$ cat src/rtl/if_fetch_pkg.sv
// if_fetch_pkg: widths and constants shared by the instruction-fetch stage.
//   INSTR_ADDR_W : instruction address width
//   INSTR_W      : instruction word width
//   STALL_W      : stall bus width
//   BYTE_W       : memory port data width
//   FETCH_BYTES  : bytes per instruction
//   STALL_IF_BIT : stall bus bit that freezes the fetch stage
package if_fetch_pkg;

    localparam int INSTR_ADDR_W = 32;
    localparam int INSTR_W      = 32;
    localparam int STALL_W      = 6;
    localparam int BYTE_W       = 8;
    localparam int FETCH_BYTES  = 4;
    localparam int STALL_IF_BIT = 1;

    // Byte counters run 0..FETCH_BYTES inclusive, so they need one extra bit.
    localparam int CNT_W = 3;
    localparam logic [CNT_W-1:0] FETCH_CNT = 3'd4;

endpackage

$ cat src/rtl/if_fetch.sv
// if_fetch: instruction-fetch stage of a five-stage RV32I pipeline.
// Owns the PC and assembles each little-endian instruction from the shared
// byte-wide memory port, one byte per cycle.
// Ports:
//   clk, rst        : clock, asynchronous active-high reset
//   stall_state     : stall bus; bit 1 freezes PC advance
//   jump/jump_target: EX redirect (wins over everything else)
//   pred_taken/pred_target : predictor verdict for the current pc
//   mem_busy        : MEM stage owns the port this cycle
//   mem_din         : read data for the address issued last cycle
//   mem_addr/mem_rd : byte read request (addr is 0 when rd is low)
//   pc, instruction, prediction : presented to IF_ID (bubble unless valid)
//   stall_req       : high while the instruction is incomplete
module if_fetch
    import if_fetch_pkg::*;
#(
    parameter logic [INSTR_ADDR_W-1:0] RESET_PC = 32'h0
) (
    input  logic                    clk,
    input  logic                    rst,
    input  logic [STALL_W-1:0]      stall_state,
    input  logic                    jump,
    input  logic [INSTR_ADDR_W-1:0] jump_target,
    input  logic                    pred_taken,
    input  logic [INSTR_ADDR_W-1:0] pred_target,
    input  logic                    mem_busy,
    input  logic [BYTE_W-1:0]       mem_din,
    output logic [INSTR_ADDR_W-1:0] mem_addr,
    output logic                    mem_rd,
    output logic [INSTR_ADDR_W-1:0] pc,
    output logic [INSTR_W-1:0]      instruction,
    output logic                    prediction,
    output logic                    stall_req
);

    logic [INSTR_ADDR_W-1:0] pc_reg;
    logic [CNT_W-1:0]        iss_reg;
    logic [CNT_W-1:0]        rcv_reg;
    logic                    pending_reg;
    logic [INSTR_W-1:0]      buf_reg;

    logic valid;
    logic issue;
    logic advance;
    logic flush;

    // Only the fetch-stage bit of the stall bus matters here.
    logic unused_stall;
    assign unused_stall = ^{stall_state[STALL_W-1:STALL_IF_BIT+1], stall_state[0]};

    assign valid   = (rcv_reg == FETCH_CNT);
    assign advance = valid && !stall_state[STALL_IF_BIT];
    // Either event discards the partial/complete instruction.
    assign flush   = jump || advance;

    // Gating with rst makes an asynchronous reset drop the strobe immediately,
    // not just on the next edge.
    assign issue    = !rst && !jump && !mem_busy && (iss_reg < FETCH_CNT);
    assign mem_rd   = issue;
    assign mem_addr = issue ? (pc_reg + INSTR_ADDR_W'(iss_reg)) : '0;

    assign pc          = pc_reg;
    assign instruction = valid ? buf_reg : '0;
    assign prediction  = valid && pred_taken;
    assign stall_req   = !valid;

    always_ff @(posedge clk or posedge rst) begin
        if (rst) begin
            pc_reg      <= RESET_PC;
            iss_reg     <= '0;
            rcv_reg     <= '0;
            pending_reg <= 1'b0;
        end else if (jump) begin
            pc_reg      <= jump_target;
            iss_reg     <= '0;
            rcv_reg     <= '0;
            pending_reg <= 1'b0;
        end else if (advance) begin
            pc_reg      <= pred_taken ? pred_target : (pc_reg + 32'd4);
            iss_reg     <= '0;
            rcv_reg     <= '0;
            pending_reg <= 1'b0;
        end else begin
            pending_reg <= issue;
            if (issue) begin
                iss_reg <= iss_reg + 3'd1;
            end
            if (pending_reg) begin
                rcv_reg <= rcv_reg + 3'd1;
            end
        end
    end

    // One register lane per byte; lane gi takes the byte that arrives when
    // the receive count points at it (little-endian assembly).
    generate
        for (genvar gi = 0; gi < FETCH_BYTES; gi++) begin : g_lane
            logic lane_we;
            assign lane_we = pending_reg && (rcv_reg[1:0] == 2'(gi));

            always_ff @(posedge clk or posedge rst) begin
                if (rst) begin
                    buf_reg[gi*BYTE_W +: BYTE_W] <= '0;
                end else if (flush) begin
                    buf_reg[gi*BYTE_W +: BYTE_W] <= '0;
                end else if (lane_we) begin
                    buf_reg[gi*BYTE_W +: BYTE_W] <= mem_din;
                end
            end
        end
    endgenerate

endmodule

$ cat config.mk
export PLATFORM = ihp-sg13g2
export DESIGN_NAME = if_fetch
export DESIGN_NICKNAME = d
export VERILOG_FILES = /design/src/rtl/if_fetch_pkg.sv /design/src/rtl/if_fetch.sv
export SDC_FILE = /design/constraint.sdc
export NUM_CORES = 1
export LEC_CHECK = 0
export BUFFER_PORTS_ARGS = -buffer_cell sg13g2_buf_2
export CAP_MARGIN = 20
export CORE_AREA = 20 20 155 158
export CTS_CLUSTER_DIAMETER = 200
export DETAILED_ROUTE_END_ITERATION = 7
export DIE_AREA = 0 0 175 178
export GPL_ROUTABILITY_DRIVEN = 0
export GPL_TIMING_DRIVEN = 0
export PLACE_DENSITY = 0.9
export SYNTH_ARGS = -nofsm -noshare
export SYNTH_HDL_FRONTEND = slang
export SYNTH_SLANG_ARGS = --single-unit
export TNS_END_PERCENT = 5
$ cat constraint.sdc
create_clock -name clk -period 2.41 [get_ports clk]
set_input_delay 0.482 -clock clk [delete_from_list [all_inputs] [get_ports clk]]
set_output_delay 0.482 -clock clk [all_outputs]
set_load 0.05 [all_outputs]
# Yosys cells after proc, flatten, opt, wreduce, memory -nomap -nowiden
# Cells that the tools add are included.
# W data, S select, Z words.
dict set report word_totals {
  ram_bits 0
  latch_bits 0
  in_bits 83
  mem_count 0
  mem_bits_ro 0
  out_inout_bits 99
  elab_cells 61
  register_bits 71
}
dict set report classes {
  n_shift 0
  reduce_logical 23
  n_lt_le_gt_ge 1
  n_bitwise 0
  div 0
  n_eq_ne 4
  muxes 21
  addsub 4
  mul 0
}
# operator count
set op_table {}
lappend op_table {{$mux W32} 5}
lappend op_table {{$mux W8} 8}
lappend op_table {{$add A32 B3 Y32} 1}
lappend op_table {{$add A32 B3 Y32 const B} 1}
lappend op_table {{$mux W3} 6}
lappend op_table {{$reduce_bool A2 Y1} 5}
lappend op_table {{$logic_and A1 B1 Y1} 9}
lappend op_table {{$add A3 B1 Y3 const B} 2}
lappend op_table {{$reduce_bool A3 Y1} 2}
lappend op_table {{$logic_not A1 Y1} 5}
lappend op_table {{$eq A2 B2 Y1 const B} 2}
lappend op_table {{$eq A3 B3 Y1 const B} 1}
lappend op_table {{$lt A3 B3 Y1 const B} 1}
lappend op_table {{$eq A2 B1 Y1 const B} 1}
lappend op_table {{$logic_not A2 Y1} 1}
lappend op_table {{$mux W1} 2}
lappend op_table {{$logic_or A1 B1 Y1} 1}

# Depth between registers and ports, before layout
# Gate-level depths: netlist of run 1.
dict set report depth {
  ltp_word 7
  mapped_depth 9
  depth_no_buf 5
}

# Worst setup path after synthesis of run 1
# No wires, ideal clock.
dict set report synth_timing {
  path_type {register to output}
  from {reg pc_reg[9] (netlist: pc[9])}
  to {out mem_addr[24]}
  path_slack_ps 294
  arrival_ps 1634
  path_stages_with_launch 9
  required_ps 1928
  cell_sequence {dfrbpq_1 -> buf_8 -> and4_1 -> buf_2 -> nand2_1 -> or4_1 -> buf_1 -> or4_1 -> a21oi_1}
}
dict set report synth_via {
  elab_chain_len 2
}
# item line_no
set synth_rtl {}
lappend synth_rtl {{start: declaration} if_fetch.sv:36} ;# logic [INSTR_ADDR_W-1:0] pc_reg;
lappend synth_rtl {{start signal: assignment} if_fetch.sv:74} ;# pc_reg <= jump_target;
lappend synth_rtl {{start signal: assignment} if_fetch.sv:79} ;# pc_reg <= pred_taken ? pred_target : (pc_reg + 32'd4);
lappend synth_rtl {{$add A32 B3 Y32} if_fetch.sv:60} ;# assign mem_addr = issue ? (pc_reg + INSTR_ADDR_W'(iss_reg)) : '0;
lappend synth_rtl {{$mux W32} if_fetch.sv:60}
lappend synth_rtl {{end: declaration} if_fetch.sv:28} ;# output logic [INSTR_ADDR_W-1:0] mem_addr,
# Every way passes these cells.

# Final worst setup path of run 1
dict set report layout_timing {
  from {reg pc_reg[8] (netlist: pc[8])}
  to {out mem_addr[24]}
}
# Same word-level chain as after synthesis.

==> results of run 1 <==
logic make-up (layout without fill, tap and decap cells):
logic type,after synthesis,count (layout),share of synthesized area (%)
DFF,71,71,36.3
xor gates and xnor gates,16,16,2.42
muxes,11,11,2.08
AOI/OAI and AO/OA,176,176,18.0
buffers and inverters,98,369,9.94
and+or+nand+nor,329,329,31.2
metrics by stage:
stage	hold slack, ps	total power [mW]
after floorplan	274	2.17
after global placement	284	2.37
after detailed placement	286	2.39
after CTS	295	3.25
after global routing	309	3.38
final	294	3.28
layout make-up:
| cell class | instances | area share [%] |
|---|---|---|
| clock inverters | 9 | 0.397 |
| plain buffers | 80 | 6.99 |
| repair buffers | 246 | 18.2 |
| flip-flops and latches | 71 | 28.2 |
| multi-input cells | 532 | 42.2 |
| clock buffers | 17 | 3.17 |
| inverters | 17 | 0.749 |
cells in the mapped netlist (13+ instances only):
library cell,number,area (um2)
dfrbpq_1,71,3480
nand4_1,18,196
a221oi_1,14,203
nand2_1,106,769
o21ai_1,60,544
nor2_1,42,305
buf_2,24,218
buf_1,39,283
xnor2_1,13,189
nor3_1,15,136
nand3_1,27,245
a21oi_1,79,717
and2_1,51,463
a22oi_1,15,163
inv_1,17,92.5
power breakdown:
group	switching [mW]	internal, mW	total (mW)
Combinational	0.438	0.250	0.689
Sequential	0.0489	1.68	1.73
Clock	0.355	0.511	0.866
worst paths after layout:
check / slack, ps / endpoint / cells after the start
min in group asynchronous: 580 / pc[21] / 3
max in group asynchronous: 1080 / buf_reg[26] / 6
hold reg to reg: 290 / buf_reg[16] / 2
setup / recovery: 60 / mem_addr[24] / 10
setup reg to reg: 700 / pc[29] / 10
hold / removal: 290 / buf_reg[16] / 2
routing by layer:
layer	global-route usage [%]	part of all wire (%)	routed length [um]
Metal3	19.0	42	12800
Metal5	0	0.53	161
Metal2	31.7	46	13900
Metal4	1.82	12	3530
worst max-delay path: stages (launching register included):
cell and delay (ps):
dfrbpq_2 190, buf_8 70, buf_8 70, and4_1 130
buf_2 120, nand2_2 110, or4_1 230, buf_1 140
or4_1 230, a21oi_2 120, buf_8 120
timing repair:
item	CTS	global route
endpoints found under the setup margin	25	32
resized for setup	17	33
setup buffers	3	18
pin swaps	1	10
==> summary.txt, run 1 <==
Logic synthesis
  • Top FF cell, synth: dfrbpq_1
  • FF+latch count, synth: ~70
  • Post-Syn Instances: 701
  • Post-synthesis sequential area ratio: 36.3%
  • Mapped Area: roughly 0.0096 mm2
  • Syn_nets: a little under 800
  • Count of cell types in the netlist: 35
  • Mean Syn Cell Area: 13.7 um2
  • Syn. warnings: 1

Clock network
  • TritonCTS buffer count: 17
  • Clk Latency, worst-skew pair: between 300 and 400 ps
  • Clock tree sinks: 71
  • CTS Hold Bufs: 0
  • H-tree depth: 4
  • CTS Root Buffer Type: buf_4
  • CTS tree: done
  • CTS max path bufs: 2
  • Clk slew on worst S/H paths: about 30 ps

STA
  • Clk_skew: approximately 5.5 ps
  • Max-fanout violation count: 1
  • Final setup TNS: 0 ps
  • Fin crit period: 2350 ps
  • Fmax: approximately 430 MHz
  • Final period utilization: 97.4%
  • Slew of the pin with the lowest slew margin: 390 ps
  • Setup ws final: 62.9 ps
  • Final hold viol count: 0
  • Final setup viols: 0
  • Max Slew Vio Count: 0
  • Slew margin rel.: a little over four fifths

Final layout
  • Layout filler cell count: about 860
  • Share of cells above drive strength 1: around 28%
  • Layout Cells excl Fill: between 900 and 1,000
  • Commonest cells after routing, fill and taps aside: buf_2, nand2_1, buf_1
  • FF+latch area: ~0.0035 mm2
  • Commonest non-fill, non-tap cell in the layout: buf_2
  • Final core utilization: between 60% and 70%
  • Synth-to-Final Area Change: 28.9%
  • Finished Cell Area: between 0.01 and 0.015 mm2
  • Multi-input gate area: around 0.0052 mm2
  • Nets: between 1,000 and 1,500
  • # diodes: 0

Die
  • Core area: between 0.015 and 0.02 mm2
  • Die Y: 178 um
  • Die Area: 0.0312 mm2
  • Io pins: 182
  • Initial core utilization: 53.9%
  • Number of well taps: 0
  • DIE WIDTH: approximately 180 um
  • Rows: 35

Outcome
  • Failing checks: max-fanout violations
  • Outcome: finished, violations left

Critical path
  • Worst Setup SP: pc[8]
  • Crit start category: flip-flop
  • RR Startpoint: pc[6]
  • Critical setup path kind: reg -> out
  • Critical Path RT: between 1500 and 2000 ps
  • Worst EP arrival: 1870 ps
  • Critical Path Fanout Max: 8
  • Setup crit end kind: output pin

Global routing
  • Global-route wire length before repair: around 44 mm
  • Vias in the first global route: 6,037
  • Overflow left after global routing: 0
  • Largest net degree at the start of global routing: 17
  • Initial antenna violation count: 0
  • GRT Util Overall: between 10 and 15%

Run
  • Max-cap viol count: 0

Route
  • # DRC: 0
  • Initial DRC count: between 500 and 600
  • Antenna viol nets, final: 0
  • WL final: 30.4 mm
  • Wire per inst: ~31 um
  • Vias per cell: 6.63
  • First-pass detailed-route iteration total: 5
  • Vias: 6,441

Pwr
  • Worst VDD drop: 8.72 mV
  • Power Density: 266 mW/mm2
  • Leak: around 430 nW

Place
  • IO buf count: 175
  • DP Area: between 0.01 and 0.015 mm2
  • Pre-CTS setup slack: -49.6 ps
  • Post-DP HPWL: approximately 24 mm
  • Dpl cells: between 900 and 1,000

Min path
  • Class of the worst hold path: reg -> reg
  • Min-delay src: buf_reg[16]
Power figures use the tool's default switching activity.
==> run 2: changes to the inputs <==
- CORE_AREA: 20 20 155 158 -> 22 22 157 160
- DIE_AREA: 0 0 175 178 -> 0 0 179 182
==> summary.txt, run 2 (synthesis gave the netlist of run 1 again) <==
Global routing
  • Overflow left after global routing: 0 (unchanged)
  • Grt Metal3 use: 17.3% (-1.7 points)
  • Global-route wire length before repair: 43.3 mm (-1.5%)
  • Vias in the first global route: 5,906 (-2.2%)
  • Largest net degree at the start of global routing: 17 (unchanged)
  • Metal4 Usage GRT: 1.70% (-0.12 points)
  • GRT Util Overall: 12.0% (-0.63 points)
  • Metal2 GRT Util: 30.8% (-0.91 points)
  • Initial antenna violation count: 0 (unchanged)
  • Busiest grt layer: Metal2

Route
  • First-pass detailed-route iteration total: 4 (-1)
  • WL final: 30.0 mm (-1.3%)
  • Detailed-routing wirelength on Metal2: 14.4 mm (+3.6%)
  • # DRC: 0 (unchanged)
  • Vias: 6,309 (-2.0%)
  • Metal3 Wirelength: 12.3 mm (-3.6%)
  • Vias per cell: 6.53 (-1.4%)
  • Wire per inst: 31.0 um (-0.71%)
  • Antenna viol nets, final: 0 (unchanged)
  • Routed Metal4 length: 3.18 mm (-9.9%)
  • Initial DRC count: 551 (-2.1%)

Clock network
  • Clk slew on worst S/H paths: 30 ps (about the same)
  • H-tree depth: 4 (unchanged)
  • CTS max path bufs: 2 (unchanged)
  • Clk Latency, worst-skew pair: 330 ps (about the same)
  • CTS tree: done
  • TritonCTS buffer count: 17 (unchanged)
  • Clock tree sinks: 71 (unchanged)
  • CTS Root Buffer Type: buf_4
  • CTS Hold Bufs: 0 (unchanged)

Die
  • Number of well taps: 0 (unchanged)
  • DIE WIDTH: 179 um (+2.3%)
  • Die Y: 182 um (+2.2%)
  • Core area: 0.0184 mm2 (+3.2%)
  • Die Area: 0.0326 mm2 (+4.6%)
  • Rows: 36 (+2.9%)
  • Io pins: 182 (unchanged)
  • Initial core utilization: 52.2% (-1.7 points)

Place
  • Post-DP HPWL: 23.7 mm (+0.46%)
  • DP Area: 0.0115 mm2 (unchanged)
  • IO buf count: 175 (unchanged)

Final layout
  • Share of cells above drive strength 1: 27.5% (-0.86 points)
  • Nets: 1,042 (-0.57%)
  • Final core utilization: 66.8% (-2.7 points)
  • Commonest cells after routing, fill and taps aside: buf_2, nand2_1, buf_1
  • Layout filler cell count: 921 (+7.7%)
  • Finished Cell Area: 0.0123 mm2 (-0.76%)
  • # diodes: 0 (unchanged)
  • Synth-to-Final Area Change: 27.9%
  • Commonest non-fill, non-tap cell in the layout: buf_2

STA
  • RSZ-0062 raised after global routing: true
  • Max-fanout violation count: 1 (unchanged)
  • Slew of the pin with the lowest slew margin: 420 ps (+30.4 ps)
  • Fmax: 424 MHz (-0.45%)
  • Max Slew Vio Count: 0 (unchanged)
  • Final period utilization: 97.8% (+0.44 points)
  • Fin crit period: 2360 ps (+10.7 ps)
  • Clk_skew: 5.78 ps (+0.280 ps)
  • Slew margin rel.: 83.2% (-1.2 points)
  • Final setup viols: 0 (unchanged)
  • Final hold viol count: 0 (unchanged)

Critical path
  • CP endpoint: mem_addr[29]
  • Critical Path RT: 1930 ps (about the same)
  • Critical setup path kind: reg -> out
  • Crit start category: flip-flop
  • Worst Setup SP: pc[8]
  • Register-to-Register Path Depth: 11 (+1)
  • Setup crit end kind: output pin
  • R2R setup slack: 660 ps (-40 ps)
  • Reg-to-reg endpoint: pc[29]
  • Critical Path Fanout Max: 8 (unchanged)
  • Worst EP arrival: 1880 ps (about the same)
  • RR Startpoint: pc[8]

Pwr
  • Leak: 463 nW (+8.7%)
  • Power Density: 266 mW/mm2 (+0.12%)
  • Worst VDD drop: 4.18 mV (-52%)

Min path
  • Class of the worst hold path: reg -> reg

Outcome
  • Failing checks: max-fanout violations
  • Outcome: finished, violations left

Run
  • Max-cap viol count: 0 (unchanged)
## run 2: critical path, stage by stage, from the launching register on
cell      delay [ps]
dfrbpq_2         200
buf_8             70
buf_4            100
nand4_1          140
buf_2            140
nor4_2           140
buf_2            130
buf_8             90
nand4_1          130
or4_1            190
o21ai_1           50
buf_4            160
## run 2: where the power goes
group          internal (mW)  switching [mW]  total (mW)
sequential              1.68          0.0492        1.73
clock                  0.511           0.350       0.862
combinational          0.244           0.427       0.671
total                   2.44           0.826        3.26
## run 2: through the flow
| stage | total power [mW] | hold WS, ps | setup TNS [ps] | std cells | setup slack, ps |
|---|---|---|---|---|---|
| after detailed placement | 2.39 | 289 | 0 | 926 | 24.1 |
| after global placement | 2.36 | 284 | -7780 | 876 | -121 |
| after CTS | 3.25 | 298 | -17.2 | 952 | -9.08 |
| after floorplan | 2.17 | 274 | 0 | 701 | 294 |
| final | 3.26 | 298 | 0 | 966 | 52.2 |
| after global routing | 3.36 | 306 | -187 | 966 | -30.6 |
## run 2: layer usage
metal	vias up	part of all wire, %
Metal2	2853	48
Metal5	-	0.23
Metal3	440	41
Metal1	3006	-
Metal4	10	11
## run 2: area by class of cell
type | count | area [um2] | share of cell area, %
multi-input combinational | 532 | 5180 | 42.3
clock inverter | 9 | 49.0 | 0.400
inverter | 17 | 92.5 | 0.755
buffer | 79 | 851 | 6.95
sequential | 71 | 3480 | 28.4
clock buffer | 17 | 392 | 3.20
timing repair buffer | 241 | 2200 | 18.0
## run 2: how the worst min path moves through the flow
| stage | cells after the start | slack, ps | start | endpoint |
|---|---|---|---|---|
| 3_5_place_dp | 2 | 290 | buf_reg[30] | buf_reg[30] |
| 4_1_cts | 2 | 300 | buf_reg[30] | buf_reg[30] |
| 3_3_place_gp | 2 | 280 | buf_reg[19] | buf_reg[19] |
| 2_1_floorplan | 2 | 270 | buf_reg[10] | buf_reg[10] |
| 6_report | 2 | 300 | buf_reg[30] | buf_reg[30] |
| 5_1_grt | 2 | 310 | jump_target[1] | pc[1] |
## run 2: what timing repair did
action,CTS,global route
setup buffers,0,16
pin swaps,3,10
setup endpoints to repair,26,27
resized for setup,14,25
==> run 3: changes to the inputs <==
--- a/config.mk
+++ b/config.mk
@@ -9,6 +9,6 @@
 export CAP_MARGIN = 20
-export CORE_AREA = 22 22 157 160
+export CORE_AREA = 25 25 160 163
 export CTS_CLUSTER_DIAMETER = 200
 export DETAILED_ROUTE_END_ITERATION = 7
-export DIE_AREA = 0 0 179 182
+export DIE_AREA = 0 0 185 188
 export GPL_ROUTABILITY_DRIVEN = 0
==> constraint.sdc (replaced) <==
create_clock -name clk -period 2.41 [get_ports clk]
set_input_delay 0.241 -clock clk [delete_from_list [all_inputs] [get_ports clk]]
set_output_delay 0.241 -clock clk [all_outputs]
set_load 0.05 [all_outputs]
==> summary.txt, run 3 (synthesis gave the netlist of run 1 again) <==
Outcome
  • Outcome: finished, violations left
  • Failing checks: max-fanout violations

Critical path
  • Register-to-Register Path Depth: 9 (-2)
  • Setup crit end kind: output pin
  • RR Startpoint: pc[2]
  • Worst EP arrival: 2070 ps (+190 ps)
  • Critical setup path kind: reg -> out
  • Reg-to-reg endpoint: pc[15]
  • Critical Path RT: 2170 ps (+240 ps)
  • Crit start category: flip-flop
  • R2R setup slack: 540 ps (-120 ps)
  • Critical Path Fanout Max: 8 (unchanged)

Clock network
  • Clk slew on worst S/H paths: 30 ps (about the same)
  • Clk Latency, worst-skew pair: 340 ps (about the same)
  • Cts repair resizes: 0 (-14)
  • Clock tree sinks: 71 (unchanged)
  • CTS max path bufs: 2 (unchanged)
  • TritonCTS buffer count: 17 (unchanged)
  • CTS tree: done
  • H-tree depth: 4 (unchanged)
  • CTS Hold Bufs: 0 (unchanged)
  • CTS Root Buffer Type: buf_4
  • Post-CTS Setup Bufs: 0 (unchanged)

Global routing
  • Overflow left after global routing: 0 (unchanged)
  • Vias in the first global route: 6,005 (+1.7%)
  • Global-route wire length before repair: 44.3 mm (+2.3%)
  • Initial antenna violation count: 0 (unchanged)
  • GRT Util Overall: 11.4% (-0.65 points)
  • Largest net degree at the start of global routing: 17 (unchanged)

Route
  • First-pass detailed-route iteration total: 5 (+1)
  • Wire per inst: 31.6 um (+2.0%)
  • Vias per cell: 6.56 (+0.51%)
  • Vias: 6,243 (-1.0%)
  • # DRC: 0 (unchanged)
  • Antenna viol nets, final: 0 (unchanged)
  • WL final: 30.1 mm (+0.42%)
  • Initial DRC count: 539 (-2.2%)

Pwr
  • Power Density: 271 mW/mm2 (+1.8%)
  • Worst VDD drop: 3.06 mV (-27%)
  • Leak: 469 nW (+1.3%)

Die
  • DIE WIDTH: 185 um (+3.4%)
  • Die Area: 0.0348 mm2 (+6.8%)
  • Rows: 36 (unchanged)
  • Core area: 0.0183 mm2 (-0.36%)
  • Die Y: 188 um (+3.3%)
  • Number of well taps: 0 (unchanged)
  • Io pins: 182 (unchanged)
  • Initial core utilization: 52.4% (+0.19 points)

Final layout
  • Share of cells above drive strength 1: 26.2% (-1.4 points)
  • # diodes: 0 (unchanged)
  • Commonest non-fill, non-tap cell in the layout: buf_2
  • Final core utilization: 65.5% (-1.2 points)
  • Commonest cells after routing, fill and taps aside: buf_2, nand2_1, buf_1
  • Nets: 1,027 (-1.4%)
  • Synth-to-Final Area Change: 25.1%

Min path
  • Class of the worst hold path: in -> reg
  • Hold EP: pc[0]
  • Min-delay src: jump_target[0]
  • Hold path depth: 2 (unchanged)

Place
  • IO buf count: 175 (unchanged)
  • Post-DP HPWL: 24.4 mm (+3.0%)

STA
  • Fmax: 433 MHz (+2.1%)
  • WHS: 98.7 ps (-199 ps)
  • Final setup TNS: 0 ps (unchanged)
  • Slew of the pin with the lowest slew margin: 374 ps (-45.9 ps)
  • Slew margin rel.: 85.1% (+1.8 points)
  • Final setup viols: 0 (unchanged)
  • Max Slew Vio Count: 0 (unchanged)
  • RSZ-0062 raised after global routing: false
  • Final period utilization: 95.8% (-2.0 points)
  • Clk_skew: 8.35 ps (+2.57 ps)
  • Final hold viol count: 0 (unchanged)
  • Fin crit period: 2310 ps (-48.9 ps)
  • Max-fanout violation count: 1 (unchanged)

Run
  • Max-cap viol count: 0 (unchanged)
[run 3: cell types whose count changed in the layout (fill, tap and decap cells not counted), sizes merged]
| cell | previous run | this run |
|---|---|---|
| buf | 337 | 322 |
[run 3: worst max-delay path, stage by stage (launching register included)]
cell,delay (ps)
dfrbpq_1,190
buf_8,80
buf_1,140
and4_1,170
buf_2,110
nand2_1,140
nor4_1,190
buf_2,140
buf_2,140
nand4_1,150
a21oi_1,110
buf_2,170
[run 3: worst max path at each step]
stage | start | endpoint | slack, ps
global route | iss_reg[2] | mem_addr[1] | 4
detailed placement | pc[2] | mem_addr[13] | 450
global placement | rst | pc[9] | 140
CTS | pc[2] | mem_addr[13] | 80
floorplan | pc[9] | mem_addr[24] | 540
finish | pc[8] | mem_addr[28] | 100
[run 3: final cells by class]
cell class / instances / area [um2]
fillers: 943 / 6310
multi-input cells: 532 / 5150
flip-flops and latches: 71 / 3480
repair buffers: 224 / 1960
plain buffers: 81 / 860
clock buffers: 17 / 392
inverters: 17 / 92.5
clock inverters: 9 / 49.0
[run 3: layer usage]
| layer | part of all wire, % | GRT usage [%] | wire length (um) |
|---|---|---|---|
| Metal2 | 47 | 28.0 | 14300 |
| Metal3 | 43 | 17.2 | 12900 |
| Metal4 | 9.6 | 1.59 | 2890 |
| Metal5 | 0.11 | 0 | 34 |
[run 3: where the power goes]
group	internal (mW)	switching, mW	total (mW)
clock network	0.512	0.348	0.860
logic	0.236	0.423	0.660
registers	1.68	0.0503	1.73
[run 3: per-stage QoR]
stage                     setup WS (ps)  total power, mW  std cells  cell area (um2)
after CTS                          75.0             3.25        951            12000
after floorplan                     535             2.17        701             9580
after global routing               3.60             3.36        951            12000
final                               101             3.25        951            12000
after global placement              141             2.37        876            11200
after detailed placement            447             2.39        925            11500
